`src/rtl/dual_issue_pkg.sv`:
```
// Shared types and widths for the dual-issue stage and its hazard checker.
package dual_issue_pkg;

  localparam int unsigned REG_W    = 5;
  localparam int unsigned DATA_W   = 32;
  localparam int unsigned SHAMT_W  = 5;
  localparam int unsigned MUX_W    = 2;
  localparam int unsigned ALU_FN_W = 4;

  localparam logic [MUX_W-1:0] MUX_REG   = 2'd0;
  localparam logic [MUX_W-1:0] MUX_IMM   = 2'd1;
  localparam logic [MUX_W-1:0] MUX_SHAMT = 2'd2;

  typedef enum logic {
    ST_PAIR  = 1'b0,
    ST_SPLIT = 1'b1
  } state_e;

  typedef struct packed {
    logic [DATA_W-1:0]   data_a;
    logic [DATA_W-1:0]   data_b;
    logic [DATA_W-1:0]   imm;
    logic [SHAMT_W-1:0]  shamt;
    logic [MUX_W-1:0]    mux;
    logic [ALU_FN_W-1:0] alu_fn;
  } lane_t;

endpackage

```
`src/rtl/dual_issue_hazard.sv`:
```
// Intra-pair RAW detection: lane 2 reads the register lane 1 writes.
module dual_issue_hazard
  import dual_issue_pkg::*;
(
  input  logic             valid_1,
  input  logic             valid_2,
  input  logic             wr_1,
  input  logic [REG_W-1:0] rd_1,
  input  logic [REG_W-1:0] rs_2,
  input  logic [REG_W-1:0] rt_2,
  input  logic [MUX_W-1:0] mux_2,
  output logic             hz_c,
  output logic             fwd_a_c,
  output logic             fwd_b_c
);

  // rt only matters when lane 2 actually selects the register operand for B
  always_comb begin
    fwd_a_c = (rs_2 == rd_1);
    fwd_b_c = (rt_2 == rd_1) && (mux_2 == MUX_REG);
    hz_c    = valid_1 && valid_2 && wr_1 && (rd_1 != '0) && (fwd_a_c || fwd_b_c);
  end

endmodule

```
`src/rtl/dual_issue_stage.sv`:
```
// Issue register stage for the dual-ALU execute; splits RAW-dependent pairs over two cycles.
module dual_issue_stage
  import dual_issue_pkg::*;
#(
  parameter int unsigned SPLIT_CNT_W = 16
) (
  input  logic                   clk,
  input  logic                   rst_n,
  input  logic                   in_valid_1,
  input  logic                   in_valid_2,
  output logic                   in_ready,
  input  logic [REG_W-1:0]       in_rs_1,
  input  logic [REG_W-1:0]       in_rt_1,
  input  logic [REG_W-1:0]       in_rd_1,
  input  logic [REG_W-1:0]       in_rs_2,
  input  logic [REG_W-1:0]       in_rt_2,
  input  logic [REG_W-1:0]       in_rd_2,
  input  logic                   in_wr_1,
  input  logic                   in_wr_2,
  input  logic [DATA_W-1:0]      in_data_A_1,
  input  logic [DATA_W-1:0]      in_data_B_1,
  input  logic [DATA_W-1:0]      in_SignExtImm_1,
  input  logic [DATA_W-1:0]      in_data_A_2,
  input  logic [DATA_W-1:0]      in_data_B_2,
  input  logic [DATA_W-1:0]      in_SignExtImm_2,
  input  logic [SHAMT_W-1:0]     in_shamt_1,
  input  logic [SHAMT_W-1:0]     in_shamt_2,
  input  logic [MUX_W-1:0]       in_mux_1_flag_1,
  input  logic [MUX_W-1:0]       in_mux_1_flag_2,
  input  logic [ALU_FN_W-1:0]    in_Alu_function_1,
  input  logic [ALU_FN_W-1:0]    in_Alu_function_2,
  input  logic                   ex_stall,
  input  logic [DATA_W-1:0]      alu_1_result,
  output logic [DATA_W-1:0]      data_A_1,
  output logic [DATA_W-1:0]      data_B_1,
  output logic [DATA_W-1:0]      SignExtImm_1,
  output logic [SHAMT_W-1:0]     shamt_1,
  output logic [MUX_W-1:0]       mux_1_flag_1,
  output logic [ALU_FN_W-1:0]    Alu_function_1,
  output logic [DATA_W-1:0]      data_A_2,
  output logic [DATA_W-1:0]      data_B_2,
  output logic [DATA_W-1:0]      SignExtImm_2,
  output logic [SHAMT_W-1:0]     shamt_2,
  output logic [MUX_W-1:0]       mux_1_flag_2,
  output logic [ALU_FN_W-1:0]    Alu_function_2,
  output logic                   valid_1,
  output logic                   valid_2,
  output logic [SPLIT_CNT_W-1:0] split_cnt
);

  state_e                 state_q, state_d;
  lane_t                  lane1_q, lane1_d, lane2_q, lane2_d, hold_q, hold_d;
  logic                   valid_1_q, valid_1_d, valid_2_q, valid_2_d;
  logic                   fwd_a_q, fwd_a_d, fwd_b_q, fwd_b_d;
  logic [SPLIT_CNT_W-1:0] split_cnt_q, split_cnt_d;
  lane_t                  in_lane1_c, in_lane2_c;
  logic                   hz_c, fwd_a_c, fwd_b_c;
  logic                   unused_ok_c;

  // Lane-1 sources and lane-2 destination play no part in issue decisions
  assign unused_ok_c = ^{in_rs_1, in_rt_1, in_rd_2, in_wr_2};

  assign in_lane1_c = '{in_data_A_1, in_data_B_1, in_SignExtImm_1, in_shamt_1,
                        in_mux_1_flag_1, in_Alu_function_1};
  assign in_lane2_c = '{in_data_A_2, in_data_B_2, in_SignExtImm_2, in_shamt_2,
                        in_mux_1_flag_2, in_Alu_function_2};

  dual_issue_hazard u_hazard (
    .valid_1 (in_valid_1),
    .valid_2 (in_valid_2),
    .wr_1    (in_wr_1),
    .rd_1    (in_rd_1),
    .rs_2    (in_rs_2),
    .rt_2    (in_rt_2),
    .mux_2   (in_mux_1_flag_2),
    .hz_c    (hz_c),
    .fwd_a_c (fwd_a_c),
    .fwd_b_c (fwd_b_c)
  );

  assign in_ready = (state_q == ST_PAIR) && !ex_stall;

  // Next-state and register update; everything holds while execute is stalled
  always_comb begin
    state_d     = state_q;
    lane1_d     = lane1_q;
    lane2_d     = lane2_q;
    hold_d      = hold_q;
    valid_1_d   = valid_1_q;
    valid_2_d   = valid_2_q;
    fwd_a_d     = fwd_a_q;
    fwd_b_d     = fwd_b_q;
    split_cnt_d = split_cnt_q;
    if (!ex_stall) begin
      case (state_q)
        ST_PAIR: begin
          if (in_valid_1) begin
            lane1_d   = in_lane1_c;
            valid_1_d = 1'b1;
            if (hz_c) begin
              valid_2_d = 1'b0;
              hold_d    = in_lane2_c;
              fwd_a_d   = fwd_a_c;
              fwd_b_d   = fwd_b_c;
              state_d   = ST_SPLIT;
              if (split_cnt_q != '1) split_cnt_d = split_cnt_q + SPLIT_CNT_W'(1);
            end else begin
              lane2_d   = in_lane2_c;
              valid_2_d = in_valid_2;
            end
          end else begin
            valid_1_d = 1'b0;
            valid_2_d = 1'b0;
          end
        end
        ST_SPLIT: begin
          // Lane 1 is in execute this cycle, so its result patches lane 2
          lane2_d = hold_q;
          if (fwd_a_q) lane2_d.data_a = alu_1_result;
          if (fwd_b_q) lane2_d.data_b = alu_1_result;
          valid_1_d = 1'b0;
          valid_2_d = 1'b1;
          state_d   = ST_PAIR;
        end
        default: state_d = ST_PAIR;
      endcase
    end
  end

  always_ff @(posedge clk or negedge rst_n) begin
    if (!rst_n) begin
      state_q     <= ST_PAIR;
      lane1_q     <= '0;
      lane2_q     <= '0;
      hold_q      <= '0;
      valid_1_q   <= 1'b0;
      valid_2_q   <= 1'b0;
      fwd_a_q     <= 1'b0;
      fwd_b_q     <= 1'b0;
      split_cnt_q <= '0;
    end else begin
      state_q     <= state_d;
      lane1_q     <= lane1_d;
      lane2_q     <= lane2_d;
      hold_q      <= hold_d;
      valid_1_q   <= valid_1_d;
      valid_2_q   <= valid_2_d;
      fwd_a_q     <= fwd_a_d;
      fwd_b_q     <= fwd_b_d;
      split_cnt_q <= split_cnt_d;
    end
  end

  assign data_A_1       = lane1_q.data_a;
  assign data_B_1       = lane1_q.data_b;
  assign SignExtImm_1   = lane1_q.imm;
  assign shamt_1        = lane1_q.shamt;
  assign mux_1_flag_1   = lane1_q.mux;
  assign Alu_function_1 = lane1_q.alu_fn;
  assign data_A_2       = lane2_q.data_a;
  assign data_B_2       = lane2_q.data_b;
  assign SignExtImm_2   = lane2_q.imm;
  assign shamt_2        = lane2_q.shamt;
  assign mux_1_flag_2   = lane2_q.mux;
  assign Alu_function_2 = lane2_q.alu_fn;
  assign valid_1        = valid_1_q;
  assign valid_2        = valid_2_q;
  assign split_cnt      = split_cnt_q;

endmodule
```
`config.mk`:
```
export PLATFORM = asap7
export DESIGN_NAME = dual_issue_stage
export DESIGN_NICKNAME = d
export VERILOG_FILES = /design/src/rtl/dual_issue_pkg.sv /design/src/rtl/dual_issue_hazard.sv /design/src/rtl/dual_issue_stage.sv
export SDC_FILE = /design/constraint.sdc
export NUM_CORES = 1
export LEC_CHECK = 0
export BUFFER_PORTS_ARGS = -buffer_cell BUFx2_ASAP7_75t_R
export CORE_ASPECT_RATIO = 2
export CORE_MARGIN = 3
export CORE_UTILIZATION = 37
export CORNER = TC
export CTS_BUF_LIST = BUFx8_ASAP7_75t_R
export CTS_CLUSTER_DIAMETER = 10
export DETAILED_ROUTE_END_ITERATION = 8
export PLACE_DENSITY_LB_ADDON = 0.3
export SLEW_MARGIN = 20
export SYNTH_ARGS = -nofsm -noshare
export SYNTH_HDL_FRONTEND = slang
export SYNTH_SLANG_ARGS = --single-unit
```
`constraint.sdc`:
```
# times in ps, capacitances in fF
create_clock -name clk -period 821 [get_ports clk]
set_input_delay 123.15 -clock clk [delete_from_list [all_inputs] [get_ports clk]]
set_output_delay 123.15 -clock clk [all_outputs]
set_load 1 [all_outputs]
```
[After elaboration in Yosys (flattened, before gate mapping)]
Index checks and enable logic that the tools add are counted.
Storage, ports and cells
  memories: 0
  memory bits (writable): 0
  bits of input ports: 283
  output and inout port bits: 233
  word-level logic and storage cells: 59
  bits in read-only memories: 0
  bits in latches: 0
  register bits after elaboration: 342
Cells by class
  multiply operators: 0
  order comparisons: 0
  bitwise logic cells: 2
  equality and inequality tests: 5
  reduce and logical (&&, ||, !) cells: 14
  shift operators: 0
  add/subtract/negate cells: 1
  div/mod/pow operators: 0
  muxes and demuxes: 13
Operator list (count)
  $mux W107: 2
  $pmux W107 S2: 1
  $mux W32: 2
  $add A16 B1 Y16 const B: 1
  $ne A16 B16 Y1 const B: 1
  $eq A5 B5 Y1: 2
  $logic_and A1 B1 Y1: 6
  $pmux W1 S2: 3
  $reduce_and A3 Y1: 2
  $mux W1: 5
  $reduce_and A5 Y1: 1
  $reduce_bool A5 Y1: 1
  $ne A2 B2 Y1 const B: 2
  $reduce_and A4 Y1: 1
  $logic_not A2 Y1: 1
  $not A1 Y1: 2
  $logic_not A1 Y1: 1
  $logic_or A1 B1 Y1: 1

[Logic depth before layout (Yosys ltp)]
Gate-level depths: netlist of the first run.
  word-level depth: 7
  gate-level depth with buffers: 8
  gate-level depth less buffers: 6

[Hierarchy]
Synthesis of the first run repeated with hierarchy kept, for this count alone.
Unflattened totals
  cell total of the unflattened synthesis: 1742
  area total of the unflattened synthesis: 245.556 µm²
By module, submodules not included
  dual_issue_stage: seq. area each 129.645 µm², times used 1, area an instance 243.005 µm², cells each 1724
  dual_issue_hazard: seq. area each 0.000 µm², times used 1, area an instance 2.552 µm², cells each 18

[Worst setup path after synthesis of the first run]
No wires, ideal clock.
  kind: input port to flip-flop
  start: in in_rs_2[1]
  end: reg split_cnt_q[6] (netlist: split_cnt[6])
  setup time: 28.6 ps
  data required time: 792.4 ps
  arrival time: 337.2 ps
  stages on the path: 7
  slack: 455.2 ps
  cells stage by stage: XNOR2x2 > AND5x1 > AO21x2 > AND4x2 > BUFx6f > AND3x2 > XNOR2x1
Between the ends
  cells in the longest elaborated chain, start to end: 4
Ends and longest elaborated chain
  start, declared: line dual_issue_stage.sv:15  | input logic [REG_W-1:0] in_rs_2,
  $eq A5 B5 Y1: line dual_issue_hazard.sv:19  | fwd_a_c = (rs_2 == rd_1);
  $logic_or A1 B1 Y1: line dual_issue_hazard.sv:21  | hz_c = valid_1 && valid_2 && wr_1 && (rd_1 != '0) && (fwd_a_c || fwd_b_c);
  $logic_and A1 B1 Y1: line dual_issue_hazard.sv:21
  $reduce_and A5 Y1 (no line)
  end signal, assigned: line dual_issue_stage.sv:150  | split_cnt_q <= split_cnt_d;
  end, declared: line dual_issue_stage.sv:55  | logic [SPLIT_CNT_W-1:0] split_cnt_q, split_cnt_d;
No other way between the ends.
A chain may end at the register's enable or synchronous reset.

[Final worst setup path of the first run]
  start: in in_rd_1[1]
  end: reg hold_q[27] in the netlist's numbering
Between the ends
  cells in the longest elaborated chain, start to end: 5
Ends and longest elaborated chain
  start, declared: line dual_issue_stage.sv:14  | input logic [REG_W-1:0] in_rd_1,
  $eq A5 B5 Y1: line dual_issue_hazard.sv:20  | fwd_b_c = (rt_2 == rd_1) && (mux_2 == MUX_REG);
  $logic_and A1 B1 Y1: line dual_issue_hazard.sv:20
  $logic_or A1 B1 Y1: line dual_issue_hazard.sv:21
  $logic_and A1 B1 Y1 (*): line dual_issue_hazard.sv:21
  $reduce_and A4 Y1 (no line) (*)
  end signal, assigned: line dual_issue_stage.sv:145  | hold_q <= hold_d;
  end, declared: line dual_issue_stage.sv:52  | lane_t lane1_q, lane1_d, lane2_q, lane2_d, hold_q, hold_d;
Mark *: on every way between the ends. The rest lies on a longest branch, timed or not.

==> summary.txt, run 1 <==
Finish
  • Synthesis-to-layout area growth: 27.4%
  • Core occupancy in the finished layout: 47.8%
  • Number of nets in the layout: 2679
  • Antenna cells: 0
  • Filler-free cell count of the finished design: 2684
  • Filler cells: 3174
  • Fraction of layout instances using a drive strength above 1: 40.5%

Setup path
  • Crit path max fanout: 79
  • CP required: 887 ps
  • Cell chain of the critical path: BUFx2, XNOR2x2, AND5x1, AO21x2, AND3x1, BUFx6f, BUFx6f, BUFx10, AND2x2, AO21x1
  • Largest stage delay on the critical path: 48 ps
  • Worst EP arrival: 519 ps
  • Category of the worst setup path launch point: input pin
  • Crit end category: flip-flop
  • Start-to-end type of the worst setup path: in2reg
  • Most prevalent standard cell on the critical path: BUFx6f_ASAP7_75t_R
  • CP max-delay cell: AND3x1_ASAP7_75t_R
  • Worst path bufs/invs: 4
  • Largest delay contributor family on the critical path: simple AND/OR/NAND/NOR gates

Floorplan
  • Die Span Y: 41.5 microns
  • Count of boundary I/O pins: 516
  • Row cnt: 130
  • Std-Cell Core Area: 620 sq um
  • Starting utilization of the core area: 37.5%
  • Width of the chip: 23.7 microns
  • Die ar.: 984 sq um

STA
  • Worst slew pin tran: 274 ps
  • Peak clock frequency supported by timing: 2.21 GHz
  • Final number of setup-violating endpoints: 0
  • Crit path time final: 453 ps
  • Period utilisation layout: 55.2%
  • Setup clock skew after layout: 5.02 ps
  • Max-Slew Margin vs Limit: 14.3%
  • Final-layout setup total negative slack: 0 ps
  • Setup repair after global routing missed its margin: no
  • Number of hold-slack violations in the final timing report: 0
  • Count of final max-slew check failures: 0

Synth
  • Synthesized netlist cell count: 1590
  • Flops & latches, synth: 342
  • Synth unique cells: 29
  • Yosys warning total: 1
  • Summed instance area of the synthesized netlist: 233 sq um
  • Sequential share of the synthesized area: 55.7%
  • Syn_area_per_cell: 0.146 sq um

Clocking
  • CTS hold repair buffers: 0
  • Clock tree from TritonCTS: done
  • Worst skew pair latency: 85 ps
  • Total clock buffers created by CTS: 38
  • # Post-CTS Setup Buffers: 0
  • Number of gates resized after CTS: 0
  • Register clock-pin slew on the reported worst setup and hold paths: 16 ps
  • Maximum clock path buffer count: 3
  • CTS Sinks: 342
  • Number of H-tree levels: 2
  • Clk Tree Root Cell: BUFx8_ASAP7_75t_R

GRT
  • Largest net degree at the start of global routing: 124
  • Via count of the first global-routing pass: 16242
  • Wire length of the first global-routing pass: 10.4 mm
  • Global-route congestion overflow total: 0
  • Global-route usage over all layers: 8.55%

Route
  • Wire length per cell after detailed routing: 2.71 microns
  • Initial DRC Count: 570
  • Via count: 17751
  • First-pass DRT Iterations: 4
  • Routed wire length: 7.28 mm
  • Ratio of routed vias to standard cells: 6.61
  • Number of remaining DRC errors: 0
  • Final ANT Viol Nets: 0

Placed design
  • Final HPWL from detailed placement: 5.38 mm
  • Count of placed standard cells including taps: 2611
  • Last weighted congestion value of the routability-driven placer: 0.582
  • Number of buffers added on ports: 499

Pwr
  • Clock network power share: 34.4%
  • Sequential share of power: 42.1%
  • Design internal power: 0.756 mW
  • PnR Total Power: 1.08 mW
  • Total power per unit cell area: 3630 mW/mm^2
  • Leakage: 216 nW
  • Relative contribution of combinational cells to total power: 23.4%
  • Max rail drop VDD: 993 uV
  • Fraction of power spent switching nets: 29.8%
  • Net switching power: 0.321 mW

Worst hold path
  • Tightest Hold Check Type: in2async

Outcome
  • Status: complete, no violations

Flow run
  • Maxcap violations: 0
==> synthesized netlist by cell type <==
cell                     number  area (sq um)
OR5x1_ASAP7_75t_R             3         0.350
AO21x2_ASAP7_75t_R            2         0.204
DFFASRHQNx1_ASAP7_75t_R     342           130
AO221x1_ASAP7_75t_R          64          9.33
NAND3x1_ASAP7_75t_R           1         0.160
TIEHIx1_ASAP7_75t_R           1        0.0437
AND2x2_ASAP7_75t_R          343          30.0
AND5x1_ASAP7_75t_R            1         0.117
AO21x1_ASAP7_75t_R          284          24.8
BUFx6f_ASAP7_75t_R            8          1.17
AND3x1_ASAP7_75t_R           10         0.875
NOR2x1_ASAP7_75t_R            9         0.787
AND4x2_ASAP7_75t_R            1         0.117
OA222x2_ASAP7_75t_R          43          7.52
OR3x1_ASAP7_75t_R             4         0.350
XNOR2x2_ASAP7_75t_R          12          1.92
AND4x1_ASAP7_75t_R            5         0.510
XOR2x2_ASAP7_75t_R            1         0.160
BUFx2_ASAP7_75t_R            75          5.47
NOR3x1_ASAP7_75t_R            1         0.160
XNOR2x1_ASAP7_75t_R           8          1.40
OA211x2_ASAP7_75t_R           1         0.117
INVx1_ASAP7_75t_R           348          15.2
BUFx3_ASAP7_75t_R            11         0.962
OR4x1_ASAP7_75t_R             2         0.204
AND3x2_ASAP7_75t_R            1         0.102
OA21x2_ASAP7_75t_R            2         0.204
OR2x2_ASAP7_75t_R             3         0.262
AOI21x1_ASAP7_75t_R           4         0.467
==> final cells by class <==
class,instances,area [sq um],share of cell area [%]
tie cells,342,15.0,5.05
clock buffers,46,8.05,2.72
flip-flops and latches,342,130,43.7
inverters,348,15.2,5.14
repair buffers,519,39.5,13.3
multi-input cells,805,80.2,27.1
clock inverters,22,1.18,0.399
well taps,260,7.58,2.56
==> logic make-up after synthesis <==
kind of cell | Yosys count | share of synthesized area (%)
xor gates and xnor gates | 21 | 1.50
AOI/OAI and AO/OA | 400 | 18.3
DFF | 342 | 55.7
buffers and inverters | 442 | 9.81
and+or+nand+nor | 384 | 14.6
other | 1 | 0.0188
==> path summary, 6_finish.rpt <==
path / from / to / slack [ps] / cells after the start
worst max register to register: state_q$_DFFE_PN0N_ / SignExtImm_1[8]$_DFFE_PN0P_ / 397 / 4
max in group asynchronous: rst_n / data_B_2[10]$_DFFE_PN0P_ / 546 / 3
worst max-delay path: in_rd_1[1] / hold_q[27]$_DFFE_PN0P_ / 368 / 10
worst min register to register: split_cnt[6]$_DFFE_PN0P_ / split_cnt[6]$_DFFE_PN0P_ / 63 / 1
min in group clk: split_cnt[6]$_DFFE_PN0P_ / split_cnt[6]$_DFFE_PN0P_ / 63 / 1
worst min-delay path: rst_n / hold_q[92]$_DFFE_PN0P_ / 43 / 1
==> through the flow <==
step / worst slack, ps / hold WS, ps / area, sq um
floorplan: 455 / 59.4 / 248
detailed placement: 264 / 62.7 / 286
global route: 378 / 39.4 / 296
finish: 368 / 43.5 / 296
CTS: 358 / 54.3 / 295
global placement: 261 / 61.9 / 286
==> worst register-to-register path: cells and delay by family, from the launching register on <==
kind / cells / stage delay (ps)
compound gates: 1 / 19
buf+inv: 1 / 59
flops: 1 / 82
simple gates: 2 / 245
==> power by group through the flow <==
stage | logic [mW] | registers, mW | clock network (mW)
final | 0.252 | 0.454 | 0.371
after global placement | 0.250 | 0.462 | 0
after detailed placement | 0.252 | 0.462 | 0
after global routing | 0.269 | 0.456 | 0.394
after CTS | 0.254 | 0.454 | 0.378
after floorplan | 0.147 | 0.460 | 0
==> layer usage <==
metal	global-route usage (%)	up-vias	wire length, microns
M1	-	6316	-
M2	18.1	9800	2510
M3	14.7	1382	2970
M4	6.44	245	1340
M5	3.39	8	456
M6	0	0	0
M7	0	-	0
==> cell usage in the layout (no fill, tap or decap) <==
master / Yosys / layout
NOR2x1_ASAP7_75t_R: 9 / 9
XNOR2x1_ASAP7_75t_R: 8 / 8
INVx2_ASAP7_75t_R: 0 / 2
INVx4_ASAP7_75t_R: 0 / 2
AND4x2_ASAP7_75t_R: 1 / 1
BUFx12f_ASAP7_75t_R: 0 / 2
BUFx3_ASAP7_75t_R: 11 / 9
AOI21x1_ASAP7_75t_R: 4 / 4
OA21x2_ASAP7_75t_R: 2 / 2
XNOR2x2_ASAP7_75t_R: 12 / 12
OR3x1_ASAP7_75t_R: 4 / 4
NOR3x1_ASAP7_75t_R: 1 / 1
BUFx8_ASAP7_75t_R: 0 / 47
TIEHIx1_ASAP7_75t_R: 1 / 342
OA211x2_ASAP7_75t_R: 1 / 1
OR2x2_ASAP7_75t_R: 3 / 3
AO21x1_ASAP7_75t_R: 284 / 283
INVx3_ASAP7_75t_R: 0 / 1
INVx1_ASAP7_75t_R: 348 / 364
BUFx24_ASAP7_75t_R: 0 / 1
AO221x1_ASAP7_75t_R: 64 / 64
XOR2x2_ASAP7_75t_R: 1 / 1
DFFASRHQNx1_ASAP7_75t_R: 342 / 342
AND3x2_ASAP7_75t_R: 1 / 1
BUFx2_ASAP7_75t_R: 75 / 498
OA222x2_ASAP7_75t_R: 43 / 43
AND2x2_ASAP7_75t_R: 343 / 343
AND5x1_ASAP7_75t_R: 1 / 1
BUFx10_ASAP7_75t_R: 0 / 2
OR5x1_ASAP7_75t_R: 3 / 3
OR4x1_ASAP7_75t_R: 2 / 2
AND3x1_ASAP7_75t_R: 10 / 10
AND4x1_ASAP7_75t_R: 5 / 5
BUFx6f_ASAP7_75t_R: 8 / 6
NAND3x1_ASAP7_75t_R: 1 / 1
INVx6_ASAP7_75t_R: 0 / 1
AO21x2_ASAP7_75t_R: 2 / 3
==> flip-flops by register name (all words and copies together) (netlist names) <==
name / cells
hold_q: 107
SignExtImm_1: 32
SignExtImm_2: 32
data_A_1: 32
data_A_2: 32
data_B_1: 32
data_B_2: 32
split_cnt: 16
shamt_1: 5
shamt_2: 5
Alu_function_1: 4
Alu_function_2: 4
mux_1_flag_1: 2
mux_1_flag_2: 2
fwd_a_q: 1
fwd_b_q: 1
state_q: 1
valid_1: 1
valid_2: 1
Power figures use the tool's default switching activity.
==> inputs of run 2 (changes only) <==
==> constraint.sdc (replaced) <==
# times in ps, capacitances in fF
create_clock -name clk -period 370 [get_ports clk]
set_input_delay 55.5 -clock clk [delete_from_list [all_inputs] [get_ports clk]]
set_output_delay 55.5 -clock clk [all_outputs]
set_load 1 [all_outputs]
==> run 2 against run 1 <==
  * First-iteration DRC count up 9.1%
  * Via count up 4.8%
  * Core utilization up 2.4 points
  * Register-to-register slack worse by 360 ps
  * Clock power up 140%
  * Sequential share of layout area down 2.1 points
  * Non-clock buffer count up 189
  * Routed wire length up 1.0%
  * Combinational power up 140%
  * Flip-flop and latch count unchanged
  * Clock-buffer cell count up 5
  * Die area unchanged
  * Critical endpoint is now split_cnt[8]$_DFFE_PN0P_
==> summary.txt, run 2 (synthesis results as in run 1) <==
Outcome
  • Status: complete, no violations

Clocking
  • Worst skew pair latency: 88 ps (+3 ps)
  • Maximum clock path buffer count: 3 (unchanged)
  • Number of gates resized after CTS: 0 (unchanged)
  • CTS Sinks: 342 (unchanged)
  • Total clock buffers created by CTS: 39 (+2.6%)
  • Number of H-tree levels: 2 (unchanged)
  • CTS hold repair buffers: 170 (+170)
  • Register clock-pin slew on the reported worst setup and hold paths: 16 ps (about the same)
  • Clk Tree Root Cell: BUFx8_ASAP7_75t_R
  • Clock tree from TritonCTS: done
  • # Post-CTS Setup Buffers: 0 (unchanged)

Floorplan
  • Die ar.: 984 sq um (unchanged)
  • Starting utilization of the core area: 37.5% (unchanged)
  • Width of the chip: 23.7 microns (unchanged)
  • Die Span Y: 41.5 microns (unchanged)
  • Count of boundary I/O pins: 516 (unchanged)
  • Std-Cell Core Area: 620 sq um (unchanged)
  • Row cnt: 130 (unchanged)

Setup path
  • Start-to-end type of the worst setup path: reg2reg
  • Crit end category: flip-flop
  • Endpoint of the most critical register-to-register path: split_cnt[8]$_DFFE_PN0P_
  • Critical register-to-register path startpoint: split_cnt[3]$_DFFE_PN0P_
  • R2r worst-path depth: 6 (+2)
  • Category of the worst setup path launch point: flip-flop
  • Crit path max fanout: 14 (-82%)
  • Worst EP arrival: 402 ps (-117 ps)
  • CP required: 437 ps (-449 ps)
  • Flop2flop setup slack: 35 ps (-362 ps)

Route
  • Number of remaining DRC errors: 0 (unchanged)
  • Initial DRC Count: 622 (+9.1%)
  • Routed wire length: 7.35 mm (+1.0%)
  • Wire length per cell after detailed routing: 2.56 microns (-5.6%)
  • Ratio of routed vias to standard cells: 6.47 (-2.1%)
  • First-pass DRT Iterations: 4 (unchanged)
  • Final ANT Viol Nets: 0 (unchanged)
  • Via count: 18605 (+4.8%)

GRT
  • Wire length of the first global-routing pass: 10.6 mm (+1.8%)
  • Largest net degree at the start of global routing: 81 (-35%)
  • Global-route congestion overflow total: 0 (unchanged)
  • M4 GRT Util: 5.97% (-0.47 points)
  • Global-route usage over all layers: 8.65% (+0.099 points)
  • Fraction of M2 tracks used by global routing: 18.3% (+0.23 points)
  • Via count of the first global-routing pass: 17094 (+5.2%)
  • Most congested layer reported by global routing: M2
  • Global-route M3 utilization: 15.3% (+0.54 points)

Finish
  • Core occupancy in the finished layout: 50.2% (+2.4 points)
  • Area taken by flip-flops and latches: 130 sq um (unchanged)
  • Max FFs per register: 107 (unchanged)
  • Multi-input logic area: 80.2 sq um (unchanged)
  • Commonest cells after routing, fill and taps aside: BUFx2_ASAP7_75t_R (675), INVx1_ASAP7_75t_R (355), AND2x2_ASAP7_75t_R (343)
  • Fraction of layout instances using a drive strength above 1: 45.1% (+4.7 points)
  • Most common cell after layout, fill and taps aside: BUFx2_ASAP7_75t_R
  • Synthesis-to-layout area growth: 33.7%
  • Largest register by flop count: hold_q
  • Filler cells: 3074 (-3.2%)
  • Antenna cells: 0 (unchanged)
  • Number of nets in the layout: 2869 (+7.1%)

Pwr
  • Max rail drop VDD: 2880 uV (+190%)
  • Leakage: 232 nW (+7.2%)
  • Total power per unit cell area: 7980 mW/mm^2 (+120%)

Worst hold path
  • Worst hold path startpoint: in_data_A_1[19]
  • Endpoint of the worst hold-timing path: data_A_1[19]$_DFFE_PN0P_
  • Tightest Hold Check Type: in2reg
  • Worst hold path stage count: 3

STA
  • Setup slack after layout: 35.2 ps (-332 ps)
  • Period utilisation layout: 90.5%
  • Worst slew pin tran: 185 ps (-89.1 ps)
  • Count of final max-slew check failures: 0 (unchanged)
  • Setup repair after global routing missed its margin: no
  • Final-layout setup total negative slack: 0 ps (unchanged)
  • Final number of setup-violating endpoints: 0 (unchanged)
  • Number of hold-slack violations in the final timing report: 0 (unchanged)
  • Max-Slew Margin vs Limit: 42.1% (+28 points)
  • Setup clock skew after layout: 7.14 ps (+2.12 ps)
  • Peak clock frequency supported by timing: 2.99 GHz
  • Crit path time final: 335 ps

Placed design
  • Final HPWL from detailed placement: 5.50 mm (+2.1%)
  • Number of buffers added on ports: 499 (unchanged)
  • Last weighted congestion value of the routability-driven placer: 0.580 (-0.43%)
  • Post-Place Setup Slack: 26.1 ps (-237 ps)

Flow run
  • Maxcap violations: 0 (unchanged)
==> run 2: changes by cell type in the layout (fill, tap and decap cells not counted), sizes merged <==
cell,change
BUF,+194
INV,-4
==> run 2: report_power, final <==
group | internal [mW] | switching (mW)
Combinational | 0.298 | 0.299
Clock | 0.481 | 0.399
Sequential | 0.969 | 0.0365
Total | 1.75 | 0.734
==> run 2: stage by stage <==
step	instance area, sq um	std cells	hold WS, ps	power (mW)
finish	311	2874	6.76	2.48
global route	311	2874	0.0630	2.58
floorplan	248	1931	34.3	1.35
detailed placement	288	2628	62.2	1.59
global placement	288	2628	61.6	1.58
CTS	311	2867	0.0242	2.50
==> run 2: final cells by class <==
class	count	share of cell area (%)
clock buffer	51	2.87
clock inverter	18	0.394
inverter	348	4.89
multi-input combinational	805	25.8
sequential	342	41.7
tap	260	2.44
tie	342	4.81
timing repair buffer	708	17.2
==> run 2: how the worst max path moves through the flow <==
stage,startpoint,endpoint,slack [ps]
2_1_floorplan,split_cnt[3]$_DFFE_PN0P_,split_cnt[2]$_DFFE_PN0P_,61
6_report,split_cnt[3]$_DFFE_PN0P_,split_cnt[8]$_DFFE_PN0P_,35
3_5_place_dp,in_rd_1[1],data_A_2[23]$_DFFE_PN0P_,26
5_1_grt,split_cnt[3]$_DFFE_PN0P_,split_cnt[8]$_DFFE_PN0P_,27
4_1_cts,split_cnt[3]$_DFFE_PN0P_,split_cnt[8]$_DFFE_PN0P_,35
3_3_place_gp,in_rd_1[1],data_B_2[18]$_DFFE_PN0P_,32
==> run 2: critical path: stages (launching register included) <==
cell	delay, ps
DFFASRHQNx1_ASAP7_75t_R	71
OR5x1_ASAP7_75t_R	57
OR3x1_ASAP7_75t_R	34
OR5x1_ASAP7_75t_R	49
AND4x2_ASAP7_75t_R	39
AND3x1_ASAP7_75t_R	32
XNOR2x2_ASAP7_75t_R	30
==> run 2: layer usage <==
layer,up-vias,wire length [microns]
M6,0,3
M5,2,452
M1,6695,-
M2,10174,2530
M4,264,1280
M7,-,0
M3,1470,3080
==> inputs of run 3 (changes only) <==
==> constraint.sdc (replaced) <==
# times in ps, capacitances in fF
create_clock -name clk -period 370 [get_ports clk]
set_input_delay 37 -clock clk [delete_from_list [all_inputs] [get_ports clk]]
set_output_delay 37 -clock clk [all_outputs]
set_load 1 [all_outputs]
==> run 3 against run 2 <==
  * Routed wire length grew 4.1%
  * Largest cell class unchanged
  * Fmax increased by 0.63%
  * Critical path depth is the same
  * Critical endpoint unchanged
  * Clock-buffer cell count is the same
==> summary.txt, run 3 (synthesis results as in run 1) <==
Setup path
  • Flop2flop setup slack: 37 ps (+2 ps)
  • Start-to-end type of the worst setup path: reg2reg
  • Crit path max fanout: 14 (unchanged)
  • CP required: 436 ps (about the same)
  • Worst EP arrival: 399 ps (-4 ps)
  • Crit end category: flip-flop
  • Category of the worst setup path launch point: flip-flop

Finish
  • Synthesis-to-layout area growth: 40.3%
  • Fraction of layout instances using a drive strength above 1: 49.2% (+4.0 points)
  • Commonest cells after routing, fill and taps aside: BUFx2_ASAP7_75t_R (884), INVx1_ASAP7_75t_R (356), AND2x2_ASAP7_75t_R (343)
  • Largest register by flop count: hold_q
  • Number of nets in the layout: 3080 (+7.4%)
  • Filler cells: 2971 (-3.4%)
  • Most common cell after layout, fill and taps aside: BUFx2_ASAP7_75t_R
  • Max FFs per register: 107 (unchanged)
  • Filler-free cell count of the finished design: 3083 (+7.3%)
  • Post-layout instance area: 327 sq um (+5.0%)
  • Antenna cells: 0 (unchanged)

GRT
  • Global-route congestion overflow total: 0 (unchanged)
  • Largest net degree at the start of global routing: 85 (+4.9%)
  • Wire length of the first global-routing pass: 11.1 mm (+5.0%)
  • Via count of the first global-routing pass: 18472 (+8.1%)
  • Global-route usage over all layers: 9.05% (+0.40 points)

Placed design
  • Number of buffers added on ports: 499 (unchanged)
  • Final HPWL from detailed placement: 5.57 mm (+1.3%)
  • Dpl cell area: 289 sq um (+0.14%)
  • Count of placed standard cells including taps: 2630 (+0.076%)
  • Last weighted congestion value of the routability-driven placer: 0.586 (+1.1%)

Clocking
  • Register clock-pin slew on the reported worst setup and hold paths: 15 ps (about the same)
  • Total clock buffers created by CTS: 38 (-2.6%)
  • CTS Sinks: 342 (unchanged)
  • Clock tree from TritonCTS: done
  • Worst skew pair latency: 84 ps (-4 ps)
  • Number of H-tree levels: 2 (unchanged)
  • Maximum clock path buffer count: 3 (unchanged)
  • CTS hold repair buffers: 386 (+130%)
  • Clk Tree Root Cell: BUFx8_ASAP7_75t_R
  • # Post-CTS Setup Buffers: 0 (unchanged)

STA
  • Worst slew pin tran: 213 ps (+28.3 ps)
  • Crit path time final: 333 ps (-2.11 ps)
  • Max-Slew Margin vs Limit: 33.3% (-8.9 points)
  • Count of final max-slew check failures: 0 (unchanged)
  • Number of hold-slack violations in the final timing report: 0 (unchanged)
  • Peak clock frequency supported by timing: 3.01 GHz (+0.63%)
  • Setup clock skew after layout: 4.71 ps (-2.43 ps)
  • Setup repair after global routing missed its margin: no
  • Final number of setup-violating endpoints: 0 (unchanged)
  • Period utilisation layout: 89.9% (-0.57 points)
  • Final-layout setup total negative slack: 0 ps (unchanged)

Flow run
  • Maxcap violations: 0 (unchanged)

Outcome
  • Status: complete, no violations

Floorplan
  • Width of the chip: 23.7 microns (unchanged)
  • Row cnt: 130 (unchanged)
  • Std-Cell Core Area: 620 sq um (unchanged)
  • Starting utilization of the core area: 37.5% (unchanged)
  • Die ar.: 984 sq um (unchanged)
  • Count of boundary I/O pins: 516 (unchanged)
  • Die Span Y: 41.5 microns (unchanged)

Route
  • Wire length per cell after detailed routing: 2.48 microns (-2.9%)
  • Ratio of routed vias to standard cells: 6.40 (-1.1%)
  • Number of remaining DRC errors: 0 (unchanged)
  • Routed wire length: 7.65 mm (+4.1%)
  • First-pass DRT Iterations: 4 (unchanged)
  • Via count: 19742 (+6.1%)
  • Final ANT Viol Nets: 0 (unchanged)
  • Initial DRC Count: 544 (-13%)

Pwr
  • Max rail drop VDD: 2580 uV (-10%)
  • Total power per unit cell area: 7660 mW/mm^2 (-4.0%)
  • Leakage: 246 nW (+6.3%)
  • PnR Total Power: 2.50 mW (+0.77%)

Worst hold path
  • Tightest Hold Check Type: in2reg
[run 3: changes by cell type in the layout (fill, tap and decap cells not counted), moves of 2 or more]
| cell | before | now |
|---|---|---|
| BUFx2_ASAP7_75t_R | 675 | 884 |
| BUFx6f_ASAP7_75t_R | 7 | 15 |
| BUFx3_ASAP7_75t_R | 20 | 16 |
| INVx3_ASAP7_75t_R | 3 | 0 |
| BUFx10_ASAP7_75t_R | 4 | 2 |
| INVx6_ASAP7_75t_R | 2 | 0 |
[run 3: through the flow]
step	setup WS [ps]	hold slack [ps]	utilization (%)
CTS	38.0	0.00776	52.7
finish	37.3	6.51	52.7
global placement	35.2	51.6	46.5
floorplan	61.3	15.8	-
global route	30.6	0.125	52.7
detailed placement	31.8	49.1	46.5
[run 3: final timing paths]
| kind | endpoint | start | cells after the start |
|---|---|---|---|
| max in group asynchronous | hold_q[80]$_DFFE_PN0P_ | rst_n | 4 |
| min | data_A_1[1]$_DFFE_PN0P_ | in_data_A_1[1] | 4 |
| min in group asynchronous | hold_q[67]$_DFFE_PN0P_ | rst_n | 4 |
| max | split_cnt[8]$_DFFE_PN0P_ | split_cnt[3]$_DFFE_PN0P_ | 6 |
| max reg2reg | split_cnt[8]$_DFFE_PN0P_ | split_cnt[3]$_DFFE_PN0P_ | 6 |
| min reg2reg | split_cnt[6]$_DFFE_PN0P_ | split_cnt[6]$_DFFE_PN0P_ | 1 |
[run 3: area by class of cell]
class | count | area, sq um | share of cell area (%)
clock inverters | 15 | 0.816 | 0.250
tie cells | 342 | 15.0 | 4.58
multi-input cells | 805 | 80.2 | 24.6
repair buffers | 920 | 69.2 | 21.2
clock buffers | 51 | 8.92 | 2.73
flip-flops and latches | 342 | 130 | 39.7
well taps | 260 | 7.58 | 2.32
inverters | 348 | 15.2 | 4.66
[run 3: layer usage]
metal	global-route usage, %	wire [microns]	up-vias	part of all wire (%)
M1	-	-	7112	-
M2	19.4	2670	10727	35
M3	16.9	3330	1627	43
M4	5.50	1270	272	17
M5	2.93	393	4	5.1
M6	0	0	0	0
M7	0	0	-	0
[run 3: worst max-delay path, cell delays in order, from the launching register on]
cell and delay, ps:
DFFASRHQNx1_ASAP7_75t_R 72, OR5x1_ASAP7_75t_R 57, OR3x1_ASAP7_75t_R 34, OR5x1_ASAP7_75t_R 47, AND4x2_ASAP7_75t_R 39, AND3x1_ASAP7_75t_R 32
XNOR2x2_ASAP7_75t_R 30
[run 3: where the power goes]
part           leakage [nW]  switching, mW  total, mW  internal, mW
Combinational           177          0.311      0.639         0.327
Sequential             56.5         0.0379       1.01         0.969
Clock                  12.8          0.382      0.856         0.474
Total                   246          0.731       2.50          1.77
